File: config.mk
export PLATFORM = asap7
export DESIGN_NAME = instr_fetch
export DESIGN_NICKNAME = d
export VERILOG_FILES = /design/src/rtl/instr_fetch_pkg.sv /design/src/rtl/instr_fetch_fifo.sv /design/src/rtl/instr_fetch.sv
export SDC_FILE = /design/constraint.sdc
export NUM_CORES = 1
export LEC_CHECK = 0
export BUFFER_PORTS_ARGS = -buffer_cell BUFx4_ASAP7_75t_R
export CAP_MARGIN = 5
export CORE_MARGIN = 2
export CORE_UTILIZATION = 50
export CORNER = BC
export DETAILED_ROUTE_END_ITERATION = 8
export PLACE_DENSITY = 0.72
export SETUP_SLACK_MARGIN = 2.0
export SLEW_MARGIN = 40
export SYNTH_ARGS = -nofsm -noshare
export SYNTH_HDL_FRONTEND = slang
export SYNTH_SLANG_ARGS = --single-unit
File: constraint.sdc
# times in ps, capacitances in fF
create_clock -name clk -period 570 [get_ports clk]
set_input_delay 114 -clock clk [delete_from_list [all_inputs] [get_ports clk]]
set_output_delay 114 -clock clk [all_outputs]
set_load 2 [all_outputs]
File: src/rtl/instr_fetch_pkg.sv
// Shared constants, state encoding and helpers for the instruction fetch stage.
package instr_fetch_pkg;

  localparam logic [31:0] NOP_INSTR        = 32'h0000_0013;
  localparam logic [31:0] DEFAULT_RESET_PC = 32'h0000_0000;
  localparam logic [31:0] PC_INCR          = 32'd4;

  typedef enum logic [1:0] {
    BOOT  = 2'd0,
    RUN   = 2'd1,
    DRAIN = 2'd2
  } fetch_state_e;

  function automatic logic [31:0] alignWord(input logic [31:0] addr);
    return {addr[31:2], 2'b00};
  endfunction

endpackage

File: src/rtl/instr_fetch_fifo.sv
// Small synchronous FIFO with flush. The head entry is read combinationally,
// so a word pushed on one edge becomes visible at the head on the next cycle.
module instr_fetch_fifo #(
  parameter int WIDTH = 32,
  parameter int DEPTH = 2
) (
  input  logic                   clk,
  input  logic                   rst_n,
  input  logic                   i_push,
  input  logic                   i_pop,
  input  logic                   i_flush,
  input  logic [WIDTH-1:0]       i_wdata,
  output logic [WIDTH-1:0]       o_rdata,
  output logic [$clog2(DEPTH):0] o_count,
  output logic                   o_empty,
  output logic                   o_full
);

  localparam int AW = $clog2(DEPTH);
  localparam logic [AW:0] PTR_ONE  = {{AW{1'b0}}, 1'b1};
  localparam logic [AW:0] FULL_CNT = DEPTH[AW:0];

  logic [WIDTH-1:0] r_mem [DEPTH];
  logic [AW:0]      r_wrPtr;
  logic [AW:0]      r_rdPtr;
  logic             w_doPush;
  logic             w_doPop;

  assign o_count  = r_wrPtr - r_rdPtr;
  assign o_empty  = (o_count == '0);
  assign o_full   = (o_count == FULL_CNT);
  assign w_doPush = i_push && !o_full;
  assign w_doPop  = i_pop && !o_empty;
  assign o_rdata  = r_mem[r_rdPtr[AW-1:0]];

  // Flush wins over a simultaneous push or pop.
  always_ff @(posedge clk or negedge rst_n) begin
    if (!rst_n) begin
      r_wrPtr <= '0;
      r_rdPtr <= '0;
    end else if (i_flush) begin
      r_wrPtr <= '0;
      r_rdPtr <= '0;
    end else begin
      if (w_doPush) begin
        r_wrPtr <= r_wrPtr + PTR_ONE;
      end
      if (w_doPop) begin
        r_rdPtr <= r_rdPtr + PTR_ONE;
      end
    end
  end

  always_ff @(posedge clk) begin
    if (w_doPush && !i_flush) begin
      r_mem[r_wrPtr[AW-1:0]] <= i_wdata;
    end
  end

endmodule

File: src/rtl/instr_fetch.sv
// Instruction fetch stage: PC, credit-limited imem requests, in-order response
// queue to decode, and redirect handling that discards stale in-flight words.
module instr_fetch
  import instr_fetch_pkg::*;
#(
  parameter logic [31:0] RESET_PC   = DEFAULT_RESET_PC,
  parameter int          FIFO_DEPTH = 2
) (
  input  logic        clk,
  input  logic        rst_n,
  output logic        o_imem_req,
  output logic [31:0] o_imem_addr,
  input  logic        i_imem_gnt,
  input  logic        i_imem_rvalid,
  input  logic [31:0] i_imem_rdata,
  input  logic        i_redirect_valid,
  input  logic [31:0] i_redirect_pc,
  output logic        o_instr_valid,
  input  logic        i_instr_ready,
  output logic [31:0] o_instr,
  output logic [31:0] o_instr_pc
);

  localparam int CW = $clog2(FIFO_DEPTH) + 1;
  localparam logic [CW:0]   DEPTH_W = FIFO_DEPTH[CW:0];
  localparam logic [CW-1:0] CNT_ONE = {{(CW-1){1'b0}}, 1'b1};

  fetch_state_e  r_state;
  fetch_state_e  w_stateNext;
  logic [31:0]   r_pc;
  logic [CW-1:0] r_dropCnt;
  logic [CW-1:0] w_dropNext;
  logic [CW-1:0] w_outstanding;
  logic [CW-1:0] w_qCount;
  logic [CW:0]   w_inUse;
  logic [CW-1:0] w_accCnt;
  logic [CW-1:0] w_respCnt;
  logic          w_qEmpty;
  logic          w_qFull;
  logic          w_tagEmpty;
  logic          w_tagFull;
  logic [63:0]   w_qHead;
  logic [31:0]   w_tagHead;
  logic          w_req;
  logic          w_accept;
  logic          w_resp;
  logic          w_drop;
  logic          w_push;
  logic          w_pop;

  // Outstanding requests plus buffered words never exceed the queue depth.
  assign w_inUse   = {1'b0, w_outstanding} + {1'b0, w_qCount};
  assign w_req     = (r_state != BOOT) && (w_inUse < DEPTH_W);
  assign w_accept  = w_req && i_imem_gnt;
  assign w_resp    = i_imem_rvalid && !w_tagEmpty;
  assign w_drop    = w_resp && (r_dropCnt != '0);
  assign w_push    = w_resp && !w_drop;
  assign w_pop     = !w_qEmpty && i_instr_ready;
  assign w_accCnt  = {{(CW-1){1'b0}}, w_accept};
  assign w_respCnt = {{(CW-1){1'b0}}, w_resp};

  assign o_imem_req    = w_req;
  assign o_imem_addr   = r_pc;
  assign o_instr_valid = !w_qEmpty;
  assign o_instr       = w_qEmpty ? NOP_INSTR : w_qHead[31:0];
  assign o_instr_pc    = w_qEmpty ? 32'h0000_0000 : w_qHead[63:32];

  // A redirect turns everything still in flight (including a request granted
  // in the redirect cycle) into words to be discarded.
  always_comb begin
    w_stateNext = r_state;
    w_dropNext  = r_dropCnt;
    if (i_redirect_valid) begin
      w_dropNext = w_outstanding + w_accCnt - w_respCnt;
    end else if (w_drop) begin
      w_dropNext = r_dropCnt - CNT_ONE;
    end
    case (r_state)
      BOOT:    w_stateNext = RUN;
      RUN:     if (i_redirect_valid && (w_dropNext != '0)) w_stateNext = DRAIN;
      DRAIN:   if (w_dropNext == '0) w_stateNext = RUN;
      default: w_stateNext = BOOT;
    endcase
  end

  always_ff @(posedge clk or negedge rst_n) begin
    if (!rst_n) begin
      r_state   <= BOOT;
      r_dropCnt <= '0;
    end else begin
      r_state   <= w_stateNext;
      r_dropCnt <= w_dropNext;
    end
  end

  always_ff @(posedge clk or negedge rst_n) begin
    if (!rst_n) begin
      r_pc <= RESET_PC;
    end else if (i_redirect_valid) begin
      r_pc <= alignWord(i_redirect_pc);
    end else if (w_accept) begin
      r_pc <= r_pc + PC_INCR;
    end
  end

  // Tag queue: one PC per in-flight request; its occupancy is the credit count.
  instr_fetch_fifo #(
    .WIDTH (32),
    .DEPTH (FIFO_DEPTH)
  ) u_tagQueue (
    .clk     (clk),
    .rst_n   (rst_n),
    .i_push  (w_accept),
    .i_pop   (w_resp),
    .i_flush (1'b0),
    .i_wdata (r_pc),
    .o_rdata (w_tagHead),
    .o_count (w_outstanding),
    .o_empty (w_tagEmpty),
    .o_full  (w_tagFull)
  );

  instr_fetch_fifo #(
    .WIDTH (64),
    .DEPTH (FIFO_DEPTH)
  ) u_instrQueue (
    .clk     (clk),
    .rst_n   (rst_n),
    .i_push  (w_push),
    .i_pop   (w_pop),
    .i_flush (i_redirect_valid),
    .i_wdata ({w_tagHead, i_imem_rdata}),
    .o_rdata (w_qHead),
    .o_count (w_qCount),
    .o_empty (w_qEmpty),
    .o_full  (w_qFull)
  );

  a_rvalidNeedsOutstanding : assert property (@(posedge clk) disable iff (!rst_n)
    i_imem_rvalid |-> (w_outstanding != '0));

  a_tagNoOverflow : assert property (@(posedge clk) disable iff (!rst_n)
    w_accept |-> !w_tagFull);

  a_queueNoOverflow : assert property (@(posedge clk) disable iff (!rst_n)
    w_push |-> (!w_qFull || w_pop));

endmodule

==> summary.md <==
| Metric | Value |
|---|---|
| Number of routed nets with antenna violations | `0` |
| Number of I/O pins | `around 170` |
| Fin. max-slew vios | `0` |
| Syn avg cell area | `0.133 sq um` |
| Synth Warn # | `1` |
| Total global routing overflow | `0` |
| Initial DRT Pass Iterations | `4` |
| Area grow syn2layout | `16.1%` |
| Worst r2r src | `u_tagQueue.r_wrPtr[0]` |
| Pin count of the biggest net entering global routing | `84` |
| Final Hold Vio Count | `0` |
| DRC violations left | `0` |
| Worst path bufs/invs | `1` |
| Placed Instances | `1431` |
| CTS max path bufs | `3` |
| CTS tree | `done` |
| IO buf count | `161` |
| Routed M2 length | `1310 microns` |
| Crit. Startpoint | `u_instrQueue.r_rdPtr[0]` |
| Most used DFF post-synth | `DFFHQNx1` |
| Worst-Margin Slew | `208 ps` |
| DR WL/cell | `2.04 microns` |
| Filler-free cell count of the finished design | `1477` |
| Peak Freq | `2.20 GHz` |
| Critical path destination | `o_instr_pc[5]` |
| Synth unique cells | `36` |
| MaxCap Viol Count | `0` |
| First-pass GRT wire length | `4670 microns` |
| Detailed Route WL | `3020 microns` |
| CTS Hold Bufs | `0` |
| Post-Syn Instances | `1171` |
| Crit path DAT | `341 ps` |
| Post-route minimum period | `~460 ps` |
| Worst-path clk slew | `between 10 and 15 ps` |
| Top cell family by delay on the critical path | `compound AO/OA/AOI/OAI gates` |
| Critical-path top delay cell | `OA211x2` |
| Slew HR | `35.0%` |
| Vias | `10089` |
| Die area | `469 sq um` |
| Critical Path Sink Type | `primary output` |
| Total CTS buffers | `27` |
| Starting DRT DRC Count | `~260` |
| Largest fanout on the critical path | `65` |
| Tot GR Track Use | `7.58%` |
| Drt via density | `6.83` |
| Setup Viol. Count Final | `0` |
| Skew final | `roughly 5.4 ps` |
| Vias in the first global route | `8991` |
| Htree depth | `1` |
| Nets | `1404` |
| Post-CTS Resized | `0` |
| Diodes inserted | `0` |
| Sink Count | `226` |
| Post-CTS Setup Inserts | `0` |
| Required time of the critical path | `approximately 460 ps` |
| CP Launch Type | `register` |
| Final HPWL DP | `2100 microns` |
| GP Congestion | `0.545` |
| Reg2reg end | `u_instrQueue.r_mem[0][40]` |
| Reg2reg setup slack | `224 ps` |
| Die height | `21.6 microns` |
| P_leak | `112 nW` |
| Cell area power density | `between 15000 and 20000 mW/mm^2` |
| R2R depth | `7` |
| Worst skew pair latency | `72 ps` |
| Hold Crit Class | `register to register` |
| RSZ-0062 raised after global routing | `no` |
| Rows | `between 60 and 70` |
| Sequential element share of the synthesized area | `44.7%` |
| Maximum vdd ir drop | `~5.7 mV` |
| Share of cells above drive strength 1 | `35.1%` |
| Filler Cell Count | `1590` |
| WS Path Type | `register to primary output` |
| Post-Syn Area | `156 sq um` |
| Number of synthesized register bits | `226` |
| Core Area | `303 sq um` |
| Status | `complete, no violations` |
| Worst path max stage delay | `between 60 and 70 ps` |
| Register area | `69.6 sq um` |
| WL M3 | `between 1000 and 1500 microns` |
| Asr flop ratio synth | `18.6%` |
| Crit-path cells | `XOR2x2 > OR2x2 > OA211x2 > BUFx4` |
| M4 WL post-DR | `about 350 microns` |
| CTS root buf | `BUFx4` |
| Tcrit/Tclk final | `79.9%` |
| Cell depth of the worst setup path | `4` |
| Width of the die | `21.6 microns` |
| Area of the multi-input gates | `roughly 75 sq um` |
| Initial Util | `51.3%` |
| TNS Setup | `0 ps` |
==> worst reg2reg max path, stage by stage (launching register included) <==
cell	delay, ps
DFFASRHQNx1	56
XOR2x2	39
OA21x2	29
AND4x1	37
AND3x4	63
BUFx3	85
NOR2x1	14
AO21x1	17
==> cells by family (layout without fill, tap and decap cells) <==
| logic type | after synthesis | count (layout) | share of synthesized area, % |
|---|---|---|---|
| XOR/XNOR | 40 | 40 | 4.16 |
| buffers and inverters | 186 | 320 | 7.37 |
| other | 2 | 46 | 0.0562 |
| flip-flops | 226 | 226 | 44.7 |
| AO/OA/AOI/OAI | 325 | 325 | 21.0 |
| AND/OR/NAND/NOR | 392 | 392 | 22.7 |
==> area by class of cell <==
cell class	instances	area share (%)
flip-flops and latches	226	38.5
multi-input cells	757	41.4
inverters	100	2.43
well taps	128	2.07
clock inverters	4	0.145
repair buffers	176	10.7
tie cells	46	1.11
clock buffers	40	3.67
==> worst min-delay path by stage <==
stage                                 start                 endpoint  slack (ps)  depth (start not counted)
finish              u_tagQueue.r_mem[0][26]  u_tagQueue.r_mem[0][26]          44                          2
global route        u_tagQueue.r_mem[0][16]  u_tagQueue.r_mem[0][16]          45                          2
CTS                 u_tagQueue.r_mem[0][19]  u_tagQueue.r_mem[0][19]          44                          2
detailed placement  u_tagQueue.r_mem[0][19]  u_tagQueue.r_mem[0][19]          44                          2
global placement    u_tagQueue.r_mem[0][23]  u_tagQueue.r_mem[0][23]          44                          2
floorplan           u_tagQueue.r_mem[0][10]  u_tagQueue.r_mem[0][10]          43                          2
==> where the power goes <==
| part | internal [W] | switching (W) |
|---|---|---|
| clock | 0.000301 | 0.000213 |
| sequential | 0.00110 | 0.000221 |
| combinational | 0.000960 | 0.000785 |
| total | 0.00236 | 0.00122 |
==> layer usage <==
layer | vias up | global-route usage, % | share of wire (%)
M1 | 4111 | - | -
M2 | 5347 | 19.3 | 43
M3 | 509 | 13.1 | 41
M4 | 120 | 3.07 | 12
M5 | 2 | 1.82 | 3.8
M6 | 0 | 0 | 0
M7 | - | 0 | 0
==> synth_stat cells (10+ instances only) <==
cell type | instances | area, sq um
DFFHQNx1 | 184 | 53.7
AO21x1 | 155 | 13.6
NAND2x1 | 131 | 11.5
NOR2x1 | 128 | 11.2
INVx1 | 100 | 4.37
OA21x2 | 69 | 7.04
AND2x2 | 66 | 5.77
OA211x2 | 60 | 7.00
BUFx2 | 47 | 3.43
DFFASRHQNx1 | 42 | 15.9
BUFx3 | 33 | 2.89
XNOR2x2 | 31 | 4.97
AOI21x1 | 30 | 3.50
OR3x1 | 15 | 1.31
OR5x1 | 12 | 1.40
OR4x1 | 10 | 1.02
==> per-stage QoR <==
step	util [%]	hold WS, ps	instance area [sq um]	setup slack, ps	power, W
2_1_floorplan	-	43.0	158	282	0.00272
3_3_place_gp	56.7	44.0	172	177	0.00304
3_5_place_dp	57.1	43.6	173	179	0.00307
4_1_cts	59.4	44.3	180	130	0.00359
5_1_grt	59.6	45.5	181	106	0.00371
6_report	59.6	44.3	181	115	0.00358
==> state kept, by name, indices dropped and copies added, names as in the netlist <==
| signal | count |
|---|---|
| u_instrQueue.r_mem | 124 |
| u_tagQueue.r_mem | 60 |
| o_imem_addr | 30 |
| r_dropCnt | 2 |
| r_state | 2 |
| u_instrQueue.r_rdPtr | 2 |
| u_instrQueue.r_wrPtr | 2 |
| u_tagQueue.r_rdPtr | 2 |
| u_tagQueue.r_wrPtr | 2 |
==> placed cells by master (no fill, tap or decap), types with 24 or more instances in the layout <==
master         n
DFFHQNx1     184
BUFx8         24
NAND2x1      131
OA21x2        69
BUFx4        164
DFFASRHQNx1   42
INVx1        100
AO21x1       155
TIEHIx1       42
OA211x2       60
AND2x2        66
NOR2x1       128
XNOR2x2       31
AOI21x1       30
Note: power is estimated with default switching activity, not from simulation.
